[src/rtl/uart_pkg.sv]
// uart_pkg: shared encodings, FSM states and cfg field offsets for the UART FIFO core
package uart_pkg;
  localparam logic [1:0] NB_8 = 2'b00, NB_7 = 2'b01, NB_6 = 2'b10, NB_5 = 2'b11;
  localparam logic [1:0] PAR_NONE = 2'b00, PAR_EVEN = 2'b01, PAR_ODD = 2'b10;
  typedef enum logic [2:0] {TX_IDLE, TX_START, TX_DATA, TX_PARITY, TX_STOP1, TX_STOP2} tx_state_t;
  typedef enum logic [2:0] {RX_IDLE, RX_START, RX_DATA, RX_PARITY, RX_STOP1, RX_STOP2} rx_state_t;
  function automatic int cfg_nb_lsb(input int baudbits);
    return baudbits;
  endfunction
  function automatic int cfg_stop_bit(input int baudbits);
    return baudbits + 2;
  endfunction
  function automatic int cfg_par_lsb(input int baudbits);
    return baudbits + 3;
  endfunction
endpackage

[src/rtl/uart_sync_fifo.sv]
// uart_sync_fifo: show-ahead synchronous FIFO; a push on full is accepted when a pop happens the same cycle
module uart_sync_fifo #(
  parameter int WIDTH      = 8,
  parameter int DEPTH_LOG2 = 4
) (
  input  logic             clk,
  input  logic             resetb,
  input  logic             push,
  input  logic             pop,
  input  logic [WIDTH-1:0] din,
  output logic [WIDTH-1:0] dout,
  output logic             full,
  output logic             empty
);
  logic [WIDTH-1:0] mem [2**DEPTH_LOG2];
  logic [DEPTH_LOG2:0] wp, rp;
  logic do_pop, do_push;
  assign empty = wp == rp;
  assign full = wp == {~rp[DEPTH_LOG2], rp[DEPTH_LOG2-1:0]};
  assign do_pop = pop && !empty;
  assign do_push = push && (!full || do_pop);
  assign dout = empty ? '0 : mem[rp[DEPTH_LOG2-1:0]];
  always_ff @(posedge clk or negedge resetb)
    if (!resetb) begin
      wp <= '0;
      rp <= '0;
    end else begin
      if (do_push) wp <= wp + 1'b1;
      if (do_pop) rp <= rp + 1'b1;
    end
  always_ff @(posedge clk)
    if (do_push) mem[wp[DEPTH_LOG2-1:0]] <= din;
endmodule

[src/rtl/uart_fifo_core.sv]
// uart_fifo_core: full-duplex UART with TX/RX FIFOs and runtime data length, stop and parity config
module uart_fifo_core
  import uart_pkg::*;
#(
  parameter int BAUDBITS     = 9,
  parameter int TXDEPTH_LOG2 = 4,
  parameter int RXDEPTH_LOG2 = 4,
  parameter int RST_DIV      = 0
) (
  input  logic        clk,
  input  logic        resetb,
  input  logic [7:0]  wdata,
  input  logic        wrtx,
  input  logic [15:0] cfg,
  input  logic        wrconfig,
  output logic [7:0]  rdata,
  input  logic        rd,
  output logic        dv,
  output logic        fe,
  output logic        pe,
  output logic        ove,
  output logic        thre,
  output logic        tend,
  output logic        txd,
  input  logic        rxd
);
  localparam int NBL = cfg_nb_lsb(BAUDBITS);
  localparam int STB = cfg_stop_bit(BAUDBITS);
  localparam int PRL = cfg_par_lsb(BAUDBITS);
  logic [BAUDBITS-1:0] div_q;
  logic [1:0] nb_q, par_q;
  logic stop_q, unused_cfg;
  assign unused_cfg = ^(cfg >> (BAUDBITS + 5));
  always_ff @(posedge clk or negedge resetb)
    if (!resetb) begin
      div_q <= BAUDBITS'(RST_DIV);
      nb_q <= NB_8;
      stop_q <= 1'b0;
      par_q <= PAR_NONE;
    end else if (wrconfig) begin
      div_q <= cfg[BAUDBITS-1:0];
      nb_q <= cfg[NBL +: 2];
      stop_q <= cfg[STB];
      par_q <= cfg[PRL +: 2];
    end
  logic [7:0] tx_dout;
  logic tx_full, tx_empty, tx_pop;
  uart_sync_fifo #(.WIDTH(8), .DEPTH_LOG2(TXDEPTH_LOG2)) u_txf (
    .clk(clk), .resetb(resetb), .push(wrtx), .pop(tx_pop), .din(wdata),
    .dout(tx_dout), .full(tx_full), .empty(tx_empty)
  );
  tx_state_t tx_st, tx_nx;
  logic [BAUDBITS-1:0] tx_div, tx_cnt;
  logic [1:0] tx_nb, tx_pm;
  logic [2:0] tx_bit, tx_last;
  logic [7:0] tx_sh;
  logic tx_stop, tx_par, tx_tick, tx_done, tx_pen;
  assign tx_tick = tx_cnt == '0;
  assign tx_last = 3'd7 - {1'b0, tx_nb};
  assign tx_pen = tx_pm == PAR_EVEN || tx_pm == PAR_ODD;
  assign tx_done = tx_tick && (tx_st == TX_STOP2 || (tx_st == TX_STOP1 && !tx_stop));
  // the next character is fetched in the last stop clock so frames run back to back
  assign tx_pop = (tx_st == TX_IDLE || tx_done) && !tx_empty;
  always_comb begin
    tx_nx = tx_st;
    case (tx_st)
      TX_IDLE:   tx_nx = TX_IDLE;
      TX_START:  tx_nx = tx_tick ? TX_DATA : TX_START;
      TX_DATA:   tx_nx = (tx_tick && tx_bit == tx_last) ? (tx_pen ? TX_PARITY : TX_STOP1) : TX_DATA;
      TX_PARITY: tx_nx = tx_tick ? TX_STOP1 : TX_PARITY;
      TX_STOP1:  tx_nx = tx_tick ? (tx_stop ? TX_STOP2 : TX_IDLE) : TX_STOP1;
      default:   tx_nx = tx_tick ? TX_IDLE : TX_STOP2;
    endcase
    if (tx_pop) tx_nx = TX_START;
  end
  always_ff @(posedge clk or negedge resetb)
    if (!resetb) begin
      tx_st <= TX_IDLE;
      tx_div <= '0;
      tx_cnt <= '0;
      tx_nb <= NB_8;
      tx_pm <= PAR_NONE;
      tx_stop <= 1'b0;
      tx_bit <= '0;
      tx_sh <= '0;
      tx_par <= 1'b0;
    end else begin
      tx_st <= tx_nx;
      if (tx_pop) begin
        tx_div <= div_q;
        tx_cnt <= div_q;
        tx_nb <= nb_q;
        tx_pm <= par_q;
        tx_stop <= stop_q;
        tx_bit <= '0;
        tx_sh <= tx_dout;
        tx_par <= par_q == PAR_ODD;
      end else if (tx_st != TX_IDLE) begin
        tx_cnt <= tx_tick ? tx_div : tx_cnt - 1'b1;
        if (tx_tick && tx_st == TX_DATA) begin
          tx_sh <= tx_sh >> 1;
          tx_par <= tx_par ^ tx_sh[0];
          tx_bit <= tx_bit + 1'b1;
        end
      end
    end
  assign txd = tx_st == TX_START ? 1'b0 : tx_st == TX_DATA ? tx_sh[0] : tx_st == TX_PARITY ? tx_par : 1'b1;
  assign thre = !tx_full;
  assign tend = tx_st == TX_IDLE && tx_empty;
  logic rx_s1, rx_s2, rx_s3, rx_fall;
  always_ff @(posedge clk or negedge resetb)
    if (!resetb) {rx_s1, rx_s2, rx_s3} <= 3'b111;
    else {rx_s1, rx_s2, rx_s3} <= {rxd, rx_s1, rx_s2};
  // rx_s3 is the sampled line; rx_s2 looks one clock ahead so divider=0 still lands inside the start bit
  assign rx_fall = rx_s3 && !rx_s2;
  rx_state_t rx_st, rx_nx;
  logic [BAUDBITS-1:0] rx_div, rx_cnt;
  logic [1:0] rx_nb, rx_pm;
  logic [2:0] rx_bit, rx_last;
  logic [7:0] rx_sh;
  logic [9:0] rx_dout;
  logic rx_stop, rx_par, rx_pe, rx_fe, rx_tick, rx_done, rx_go, rx_pen, rx_full, rx_empty;
  assign rx_tick = rx_cnt == '0;
  assign rx_last = 3'd7 - {1'b0, rx_nb};
  assign rx_pen = rx_pm == PAR_EVEN || rx_pm == PAR_ODD;
  assign rx_done = rx_tick && (rx_st == RX_STOP2 || (rx_st == RX_STOP1 && !rx_stop));
  assign rx_go = (rx_st == RX_IDLE || rx_done) && rx_fall;
  always_comb begin
    rx_nx = rx_st;
    case (rx_st)
      RX_IDLE:   rx_nx = RX_IDLE;
      RX_START:  rx_nx = rx_tick ? (rx_s3 ? RX_IDLE : RX_DATA) : RX_START;
      RX_DATA:   rx_nx = (rx_tick && rx_bit == rx_last) ? (rx_pen ? RX_PARITY : RX_STOP1) : RX_DATA;
      RX_PARITY: rx_nx = rx_tick ? RX_STOP1 : RX_PARITY;
      RX_STOP1:  rx_nx = rx_tick ? (rx_stop ? RX_STOP2 : RX_IDLE) : RX_STOP1;
      default:   rx_nx = rx_tick ? RX_IDLE : RX_STOP2;
    endcase
    if (rx_go) rx_nx = RX_START;
  end
  always_ff @(posedge clk or negedge resetb)
    if (!resetb) begin
      rx_st <= RX_IDLE;
      rx_div <= '0;
      rx_cnt <= '0;
      rx_nb <= NB_8;
      rx_pm <= PAR_NONE;
      rx_stop <= 1'b0;
      rx_bit <= '0;
      rx_sh <= '0;
      rx_par <= 1'b0;
      rx_pe <= 1'b0;
      rx_fe <= 1'b0;
    end else begin
      rx_st <= rx_nx;
      if (rx_go) begin
        rx_div <= div_q;
        rx_cnt <= div_q >> 1;
        rx_nb <= nb_q;
        rx_pm <= par_q;
        rx_stop <= stop_q;
        rx_bit <= '0;
        rx_sh <= '0;
        rx_par <= par_q == PAR_ODD;
        rx_pe <= 1'b0;
        rx_fe <= 1'b0;
      end else if (rx_st != RX_IDLE) begin
        rx_cnt <= rx_tick ? rx_div : rx_cnt - 1'b1;
        if (rx_tick && rx_st == RX_DATA) begin
          rx_sh <= {rx_s3, rx_sh[7:1]};
          rx_par <= rx_par ^ rx_s3;
          rx_bit <= rx_bit + 1'b1;
        end
        if (rx_tick && rx_st == RX_PARITY) rx_pe <= rx_par ^ rx_s3;
        if (rx_tick && rx_st == RX_STOP1) rx_fe <= !rx_s3;
      end
    end
  uart_sync_fifo #(.WIDTH(10), .DEPTH_LOG2(RXDEPTH_LOG2)) u_rxf (
    .clk(clk), .resetb(resetb), .push(rx_done), .pop(rd),
    .din({rx_fe || !rx_s3, rx_pe, rx_sh >> rx_nb}),
    .dout(rx_dout), .full(rx_full), .empty(rx_empty)
  );
  always_ff @(posedge clk or negedge resetb)
    if (!resetb) ove <= 1'b0;
    else ove <= (rx_done && rx_full && !rd) || (ove && !rd);
  assign rdata = rx_dout[7:0];
  assign pe = rx_dout[8];
  assign fe = rx_dout[9];
  assign dv = !rx_empty;
endmodule
[config.mk]
export PLATFORM = ihp-sg13g2
export DESIGN_NAME = uart_fifo_core
export DESIGN_NICKNAME = d
export VERILOG_FILES = /design/src/rtl/uart_pkg.sv /design/src/rtl/uart_sync_fifo.sv /design/src/rtl/uart_fifo_core.sv
export SDC_FILE = /design/constraint.sdc
export NUM_CORES = 1
export LEC_CHECK = 0
export BUFFER_PORTS_ARGS = -buffer_cell sg13g2_buf_2
export CORE_MARGIN = 24
export CORE_UTILIZATION = 40
export CTS_BUF_LIST = sg13g2_buf_16
export CTS_CLUSTER_SIZE = 6
export DETAILED_ROUTE_END_ITERATION = 12
export GPL_TIMING_DRIVEN = 1
export SYNTH_ARGS = -nofsm -noshare
export SYNTH_HDL_FRONTEND = slang
export SYNTH_SLANG_ARGS = --single-unit
export TNS_END_PERCENT = 50
[constraint.sdc]
create_clock -name clk -period 3.11 [get_ports clk]
set_input_delay 0.311 -clock clk [delete_from_list [all_inputs] [get_ports clk]]
set_output_delay 0.311 -clock clk [all_outputs]
set_load 0.01 [all_outputs]
==> results of run 1 <==
## state kept, by name, summed over array words and instances (netlist names), 5 cells and up
name and count:
u_txf.rp 5, u_rxf.rp 5, div_q 9, rx_sh 8
u_rxf.mem 160, rx_cnt 9, u_rxf.wp 5, u_txf.wp 5
tx_cnt 9, tx_div 9, rx_div 9, tx_sh 8
u_txf.mem 128
## final cells by class
cell class,instances,area share (%)
sequential,404,46.8
multi-input combinational,901,34.0
clock buffer,97,10.4
tie,288,4.95
timing repair buffer,188,3.44
inverter,27,0.348
clock inverter,1,0.0258
## layer usage
metal,GRT usage (%),routed length [um],vias up
Metal2,15.7,32100,5576
Metal3,10.7,26800,106
Metal5,0,0,-
Metal4,0.0485,1010,0
Metal1,-,-,6282
## metrics by stage
| stage | power (mW) | hold WS (ns) |
|---|---|---|
| 2_1_floorplan | 12.9 | 0.184 |
| 3_3_place_gp | 13.5 | 0.185 |
| 3_5_place_dp | 13.6 | 0.193 |
| 4_1_cts | 20.0 | 0.0488 |
| 5_1_grt | 20.6 | 0.0454 |
| 6_report | 19.9 | 0.100 |
## synth_stat cells (11+ instances only)
master / instances / area share (%)
nand4_1: 11 / 0.33
nor4_2: 17 / 1.0
nand2b_1: 12 / 0.30
xor2_1: 16 / 0.64
nand3_1: 35 / 0.87
dfrbpq_1: 404 / 54
nor3_1: 20 / 0.50
mux2_1: 346 / 17
nor2b_1: 16 / 0.40
nor4_1: 15 / 0.45
and2_1: 29 / 0.72
a21o_1: 11 / 0.38
xnor2_1: 35 / 1.4
mux4_1: 83 / 8.7
buf_8: 26 / 1.7
nand2_1: 53 / 1.1
buf_1: 96 / 1.9
or3_1: 14 / 0.49
buf_2: 36 / 0.90
a21oi_1: 24 / 0.60
o21ai_1: 61 / 1.5
buf_4: 24 / 0.96
inv_1: 27 / 0.40
nor2_1: 47 / 0.94
## worst register-to-register path, stage by stage (launching register included)
cell      delay [ns]
dfrbpq_1        0.22
nor4_2          0.28
and3_1          0.27
nand2_2         0.21
buf_1           0.23
nor4_2          0.44
buf_1           0.33
mux2_1          0.22
## power breakdown
part / switching (mW) / internal [mW]
clock network: 1.83 / 4.52
logic: 1.67 / 2.41
registers: 0.605 / 8.86
total: 4.11 / 15.8
## final timing paths
kind / startpoint / to
max: u_rxf.rp[0] / rdata[4]
min: rxd / rx_s1
max reg2reg: rx_cnt[0] / u_rxf.mem[4][7]
min reg2reg: rx_s1 / rx_s2
max in group asynchronous: resetb / ove
min in group asynchronous: resetb / div_q[2]
## kinds of logic (layout without fill, tap and decap cells)
family	Yosys count	in the layout	share of synthesized area (%)
compound gates	109	109	2.99
other cells	1	288	0.0200
xor+xnor	51	51	2.04
buf+inv	210	313	5.99
simple gates	312	312	8.53
mux	429	429	26.0
flops	404	404	54.5
## placed cells by master (no fill, tap or decap), drive strengths merged
| master | netlist | final |
|---|---|---|
| a22oi | 3 | 3 |
| mux4 | 83 | 83 |
| or4 | 6 | 6 |
| nand3 | 35 | 35 |
| a21oi | 25 | 25 |
| and3 | 7 | 7 |
| nor2b | 17 | 17 |
| a21o | 11 | 11 |
| and4 | 1 | 1 |
| nand2b | 14 | 14 |
| xnor2 | 35 | 35 |
| nand3b | 7 | 7 |
| tiehi | 1 | 288 |
| nor4 | 32 | 32 |
| nand2 | 58 | 58 |
| nor3 | 23 | 23 |
| and2 | 29 | 29 |
| a221oi | 9 | 9 |
| o21ai | 61 | 61 |
| or2 | 9 | 9 |
| nor2 | 49 | 49 |
| nand4 | 11 | 11 |
| dfrbpq | 404 | 404 |
| or3 | 14 | 14 |
| xor2 | 16 | 16 |
| inv | 27 | 28 |
| buf | 183 | 285 |
| mux2 | 346 | 346 |
==> metrics.cfg, run 1 <==
[status]
status=complete, but fails checks
violations=max-fanout violations

[logic_synthesis]
synth-seq-area-share_pct=54.5
netlist_area_um2=36300
yosys_warnings=1
synthFlopType=dfrbpq_1
synthCells=1516
syn_avg_cell_area_um2=24.0
yosysUniqueCellTypes=39
synth_seq_cells=404

[setup_path]
arrival_ns=2.01
endpoint_kind=output pin
critPathMaxFanout=8
crit_family=buffers and inverters
cp.depth=6
critPathRequiredTime_ns=2.80
cp_slowest_cell=buf_1
crit_path_cell_trace=buf_1 -> buf_1 -> mux4_1 -> mux4_1 -> and2_1 -> buf_2
crit_path_start_kind=flip-flop
crit_type=flip-flop to output pin
regToRegSetupSlack_ns=0.79
crit_buf_inv=3
worst_r2r_path_depth=7
slowest_delay_ns=0.41

[cells_and_area]
multiInputGateArea_um2=14400
seq_area_um2=19800
final_cell_area_um2=42300
fin_nets=1925
utilization_pct=47.0
fill_cells=4863
antenna_cells=0
syn_to_final_growth_pct=16.3
stdcell_count=1906
drive_above_1_share_pct=9.34

[clock_network]
hold_buffers=0
cts_made_buffers=85
cts.repair.resized=0
clkSlewWorstSetupHoldPaths_ns=0.02
cts_tree=done
clockRootBuffer=buf_16
htreeDepth=4
clock_path_buffers=3
clock-sinks=404
cts_setup_buffers=0
worstSkewPairLatency_ns=0.32

[detailed_routing]
drt_iter0_markers=417
firstDrtPassIters=4
final_antenna_net_count=0
routed_wl_um=60000
drc_errors=0
vias_per_cell=6.28
route.vias.total=11964
wl_per_cell_um=31.5

[floorplanning]
chipHeight_um=349
die_x_um=349
tap_cells=0
initial_utilization_pct=40.4
ios=45
dieArea_um2=122000
core_um2=90000
rows=79

[timing]
drv_fanout=1
slew_violations=0
layout_setup_ws_ns=0.786
clock.fmax_mhz=430
max_slew.worst_pin.slew_ns=0.720
fin_setup_tns_ns=0
rsz0062_at_grt=false
period_share_pct=74.7
setup_viol=0
max_slew_margin_pct=71.3
fin_crit_ns=2.32
finalHoldViolations=0
skew_ns=0.00877

[placement]
dpl_cell_area_um2=37900
hpwl_um=42900
place_congestion=0.462
dp.cells=1808
port_buffers=42
pre_cts_slack_ns=0.773

[global_routing]
grt_use_total_pct=6.47
grt_overflow=0
grt_max_degree=17
antenna_found_initial=0
grt_pass1_vias=12974
grt_pass1_wl_um=93200

[worst_hold_path]
min_path_cells=2
hold_path_class=input port to flip-flop

[flow_run]
max_cap_viol_count=0

[power_and_ir_drop]
p_leak_nw=3310
vdd_drop_max_v=0.00847
p_per_area_nw_per_um2=471

Power figures use the tool's default switching activity.
==> run 2: changes to the inputs <==
Clock period 3.11 ns to 2.25 ns, I/O delays scaled along.
==> metrics.cfg, run 2 (synthesized netlist as in run 1, its figures left out) <==
[timing]
layout_setup_ws_ns=0.165  ; -0.620 ns
max_slew_margin_pct=71.1  ; -0.23 points
fin_setup_tns_ns=0  ; unchanged
finalHoldViolations=0  ; unchanged
holdWs_ns=0.0932  ; -0.00690 ns
clock.fmax_mhz=480
drv_fanout=1  ; unchanged
max_slew.worst_pin.slew_ns=0.726  ; +0.00566 ns
rsz0062_at_grt=false
skew_ns=0.00824  ; -0.000528 ns
slew_violations=0  ; unchanged
setup_viol=0  ; unchanged
fin_crit_ns=2.08
period_share_pct=92.6

[cells_and_area]
final_common_cell=dfrbpq_1
largest_reg_flops=160  ; unchanged
drive_above_1_share_pct=9.53  ; +0.19 points
antenna_cells=0  ; unchanged
final_cell_area_um2=42500  ; +0.49%
syn_to_final_growth_pct=16.8
fin_nets=1950  ; +1.3%
final_cell_mix=404 x dfrbpq_1, 346 x mux2_1, 288 x tiehi, 157 x buf_1, 97 x buf_16
utilization_pct=47.2  ; +0.23 points

[setup_path]
crit_start=u_rxf.rp[0]
crit_path_start_kind=flip-flop
slowest_delay_ns=0.36  ; -0.05 ns
arrival_ns=1.86  ; -0.15 ns
endpoint_kind=output pin
cp_slowest_cell=buf_1
critPathMaxFanout=8  ; unchanged
reg2reg_from=u_txf.rp[1]
crit_family=buffers and inverters
crit_path_cell_trace=buf_1 -> buf_1 -> mux4_1 -> mux4_1 -> and2_1 -> buf_2
critPathRequiredTime_ns=2.03  ; -0.77 ns
crit_type=flip-flop to output pin
crit_buf_inv=3  ; unchanged

[global_routing]
grt_max_degree=17  ; unchanged
grt_pass1_wl_um=92400  ; -0.83%
grt_overflow=0  ; unchanged
grt_use_total_pct=6.35  ; -0.13 points
grt_pass1_vias=13164  ; +1.5%
antenna_found_initial=0  ; unchanged

[placement]
place_congestion=0.465  ; +0.45%
pre_cts_slack_ns=0.287  ; -0.485 ns
dpl_cell_area_um2=38000  ; +0.50%
port_buffers=42  ; unchanged
hpwl_um=43600  ; +1.5%

[power_and_ir_drop]
p_leak_nw=3290  ; -0.42%
vdd_drop_max_v=0.00871  ; +2.8%
p_per_area_nw_per_um2=647  ; +37%

[floorplanning]
tap_cells=0  ; unchanged
die_x_um=349  ; unchanged
chipHeight_um=349  ; unchanged
core_um2=90000  ; unchanged
ios=45  ; unchanged
initial_utilization_pct=40.4  ; unchanged
dieArea_um2=122000  ; unchanged
rows=79  ; unchanged

[worst_hold_path]
hold_path_class=input port to flip-flop
hold_start=cfg[4]

[flow_run]
max_cap_viol_count=0  ; unchanged

[clock_network]
clkSlewWorstSetupHoldPaths_ns=0.02  ; about the same
cts_made_buffers=85  ; unchanged
worstSkewPairLatency_ns=0.32  ; about the same
clock-sinks=404  ; unchanged
clock_path_buffers=3  ; unchanged
cts_setup_buffers=0  ; unchanged
clockRootBuffer=buf_16
cts_tree=done
htreeDepth=4  ; unchanged
cts.repair.resized=0  ; unchanged

[detailed_routing]
metal4_length_um=499  ; -51%
drt_iter0_markers=508  ; +22%
firstDrtPassIters=4  ; unchanged
route.vias.total=11876  ; -0.74%
metal3_length_um=25800  ; -3.7%
drc_errors=0  ; unchanged
metal2_length_um=32500  ; +1.0%
final_antenna_net_count=0  ; unchanged
wl_per_cell_um=30.5  ; -3.2%
routed_wl_um=58800  ; -1.9%
vias_per_cell=6.15  ; -2.0%

[status]
violations=max-fanout violations
status=complete, but fails checks

[run 2: cell count changes in the layout (fill, tap and decap cells not counted), sizes merged]
cell,delta
dlygate4sd3,+1
buf,+24
[run 2: layout make-up]
class                   count  area (um^2)
tie cells                 288         2090
clock inverters             1         10.9
flip-flops and latches    404        19800
clock buffers              97         4400
repair buffers            213         1660
inverters                  27          147
multi-input cells         901        14400
fillers                  4865        47500
[run 2: path summary, 6_finish.rpt]
kind / to / slack [ns] / cells past startpoint
max: pe / 0.17 / 6
min: div_q[4] / 0.09 / 2
min in group asynchronous: tx_div[8] / 0.14 / 1
max reg2reg: u_txf.mem[1][2] / 0.28 / 5
min reg2reg: rx_s2 / 0.19 / 0
max in group asynchronous: rx_bit[1] / 1.41 / 4
[run 2: layer usage]
| layer | up-vias | global-route usage (%) | share of wire, % |
|---|---|---|---|
| Metal1 | 6334 | - | - |
| Metal4 | 0 | 0.0104 | 0.85 |
| Metal5 | - | 0 | 0 |
| Metal3 | 115 | 10.2 | 44 |
| Metal2 | 5427 | 15.7 | 55 |
[run 2: power breakdown]
group,internal [mW],total (mW),switching [mW]
sequential,12.2,13.1,0.833
combinational,3.35,5.63,2.28
clock,6.24,8.77,2.52
[run 2: what timing repair did]
action	in CTS	in global routing
setup endpoints to repair	0	0
hold buffers	1	0
hold endpoints to repair	1	0
[run 2: through the flow]
step,total power [mW],cells
after detailed placement,18.8,1832
final,27.5,1931
after global placement,18.7,1832
after floorplan,17.8,1803
after CTS,27.6,1931
after global routing,28.5,1931
==> run 3: changes to the inputs <==
Settings changed: CTS_BUF_LIST sg13g2_buf_16 to sg13g2_buf_2.
==> metrics.cfg, run 3 (synthesized netlist as in run 1, its figures left out) <==
[setup_path]
arrival_ns=1.79  ; -0.07 ns
crit_path_cell_trace=buf_1 -> buf_4 -> mux4_1 -> mux4_1 -> and2_1 -> buf_2
reg2reg_from=tx_cnt[0]
endpoint_kind=output pin
crit_type=flip-flop to output pin
critPathMostFrequentCell=mux4_1
critPathRequiredTime_ns=2.03  ; about the same
crit_buf_inv=3  ; unchanged
cp_slowest_cell=dfrbpq_2
slowest_delay_ns=0.27  ; -0.09 ns
crit_path_start_kind=flip-flop
worst_r2r_path_depth=6  ; +1
critPathMaxFanout=8  ; unchanged
regToRegSetupSlack_ns=0.30  ; +0.02 ns
worstReg2RegEnd=u_txf.mem[1][4]
crit_family=multiplexers

[timing]
skew_ns=0.0529  ; +0.0446 ns
setup_viol=0  ; unchanged
drv_fanout=1  ; unchanged
period_share_pct=89.8  ; -2.9 points
fin_crit_ns=2.02  ; -0.0647 ns
clock.fmax_mhz=495  ; +3.2%
max_slew.worst_pin.slew_ns=0.701  ; -0.0242 ns
max_slew_margin_pct=72.0  ; +0.96 points
finalHoldViolations=0  ; unchanged
slew_violations=0  ; unchanged
rsz0062_at_grt=false
fin_setup_tns_ns=0  ; unchanged
holdWs_ns=0.150  ; +0.0566 ns

[flow_run]
max_cap_viol_count=0  ; unchanged

[detailed_routing]
final_antenna_net_count=0  ; unchanged
wl_per_cell_um=29.2  ; -4.3%
drc_errors=0  ; unchanged
routed_wl_um=59200  ; +0.69%
vias_per_cell=5.98  ; -2.8%
drt_iter0_markers=519  ; +2.2%
route.vias.total=12144  ; +2.3%
firstDrtPassIters=5  ; +1

[placement]
port_buffers=42  ; unchanged
hpwl_um=43600  ; unchanged
place_congestion=0.465  ; unchanged

[floorplanning]
chipHeight_um=349  ; unchanged
die_x_um=349  ; unchanged
dieArea_um2=122000  ; unchanged
ios=45  ; unchanged
core_um2=90000  ; unchanged
initial_utilization_pct=40.4  ; unchanged
rows=79  ; unchanged
tap_cells=0  ; unchanged

[status]
violations=max-fanout violations
status=complete, but fails checks

[clock_network]
worstSkewPairLatency_ns=0.57  ; +0.25 ns
cts_tree=done
clock-sinks=404  ; unchanged
cts_setup_buffers=0  ; unchanged
clkSlewWorstSetupHoldPaths_ns=0.06  ; +0.04 ns
htreeDepth=4  ; unchanged
clock_path_buffers=3  ; unchanged
clockRootBuffer=buf_2
cts_made_buffers=111  ; +31%

[worst_hold_path]
min_path_cells=3  ; +1
worstHoldEndpoint=rx_s1
hold_path_class=input port to flip-flop
hold_start=rxd

[cells_and_area]
largest_reg_flops=160  ; unchanged
final_common_cell=dfrbpq_1
final_cell_mix=402 x dfrbpq_1, 346 x mux2_1, 288 x tiehi, 177 x buf_2, 145 x buf_1
fin_nets=2007  ; +2.9%
drive_above_1_share_pct=10.9  ; +1.4 points
syn_to_final_growth_pct=9.88
antenna_cells=0  ; unchanged

[global_routing]
grt_max_degree=17  ; unchanged
grt_use_total_pct=6.35  ; about the same
antenna_found_initial=1  ; +1
grt_overflow=0  ; unchanged
grt_pass1_wl_um=92600  ; +0.23%
grt_pass1_vias=13464  ; +2.3%

[power_and_ir_drop]
p_per_area_nw_per_um2=538  ; -17%
p_leak_nw=3330  ; +1.2%
vdd_drop_max_v=0.00846  ; -2.9%

[run 3: how the worst max path moves through the flow]
stage                           start               to  slack, ns  cells past startpoint
after floorplan             rx_cnt[0]  u_rxf.mem[7][0]       0.77                      9
after CTS                 u_rxf.rp[0]         rdata[2]      0.005                      6
after detailed placement  u_txf.rp[1]  u_txf.mem[1][2]       0.29                      5
after global routing      u_rxf.rp[0]         rdata[1]       0.02                      5
final                     u_rxf.rp[0]               pe       0.23                      6
after global placement    u_txf.rp[1]  u_txf.mem[1][7]       0.33                      5
[run 3: repair_timing]
item                                    in CTS  in global routing
gates resized for setup                      7                 12
endpoints found under the setup margin       9                 12
hold buffers                                32                  0
endpoints found under the hold margin       87                  0
[run 3: per-layer routing]
layer   routed length [um]  global-route usage [%]  up-vias
Metal5                  56                       0        -
Metal4                 700                       0        9
Metal3               25900                    10.3      130
Metal2               32600                    15.6     5550
Metal1                   -                       -     6455
[run 3: metrics by stage]
step           instance area [um^2]  setup WS [ns]  power, mW  cells  utilization (%)
2_1_floorplan                 38400          0.772       17.8   1803                -
3_3_place_gp                  38000          0.332       18.7   1832             42.3
3_5_place_dp                  38000          0.287       18.8   1832             42.3
6_report                      39900          0.230       21.5   2031             44.4
5_1_grt                       39900         0.0154       22.5   2031             44.4
4_1_cts                       39900        0.00451       21.6   2031             44.3
[run 3: worst min-delay path, delay by kind of cell]
family                 cells  cell delay [ns]
buffers and inverters      3             0.44
[run 3: area by class of cell]
class / instances / area (um^2)
fillers: 5159 / 50100
flip-flops and latches: 404 / 19800
multi-input cells: 901 / 14400
repair buffers: 244 / 2200
tie cells: 288 / 2090
clock buffers: 113 / 1030
clock inverters: 54 / 305
inverters: 27 / 151
[run 3: report_power, final]
group | switching (mW) | total (mW) | internal, mW
clock | 1.78 | 2.84 | 1.06
combinational | 2.29 | 5.68 | 3.39
sequential | 0.835 | 13.0 | 12.2
total | 4.90 | 21.5 | 16.6
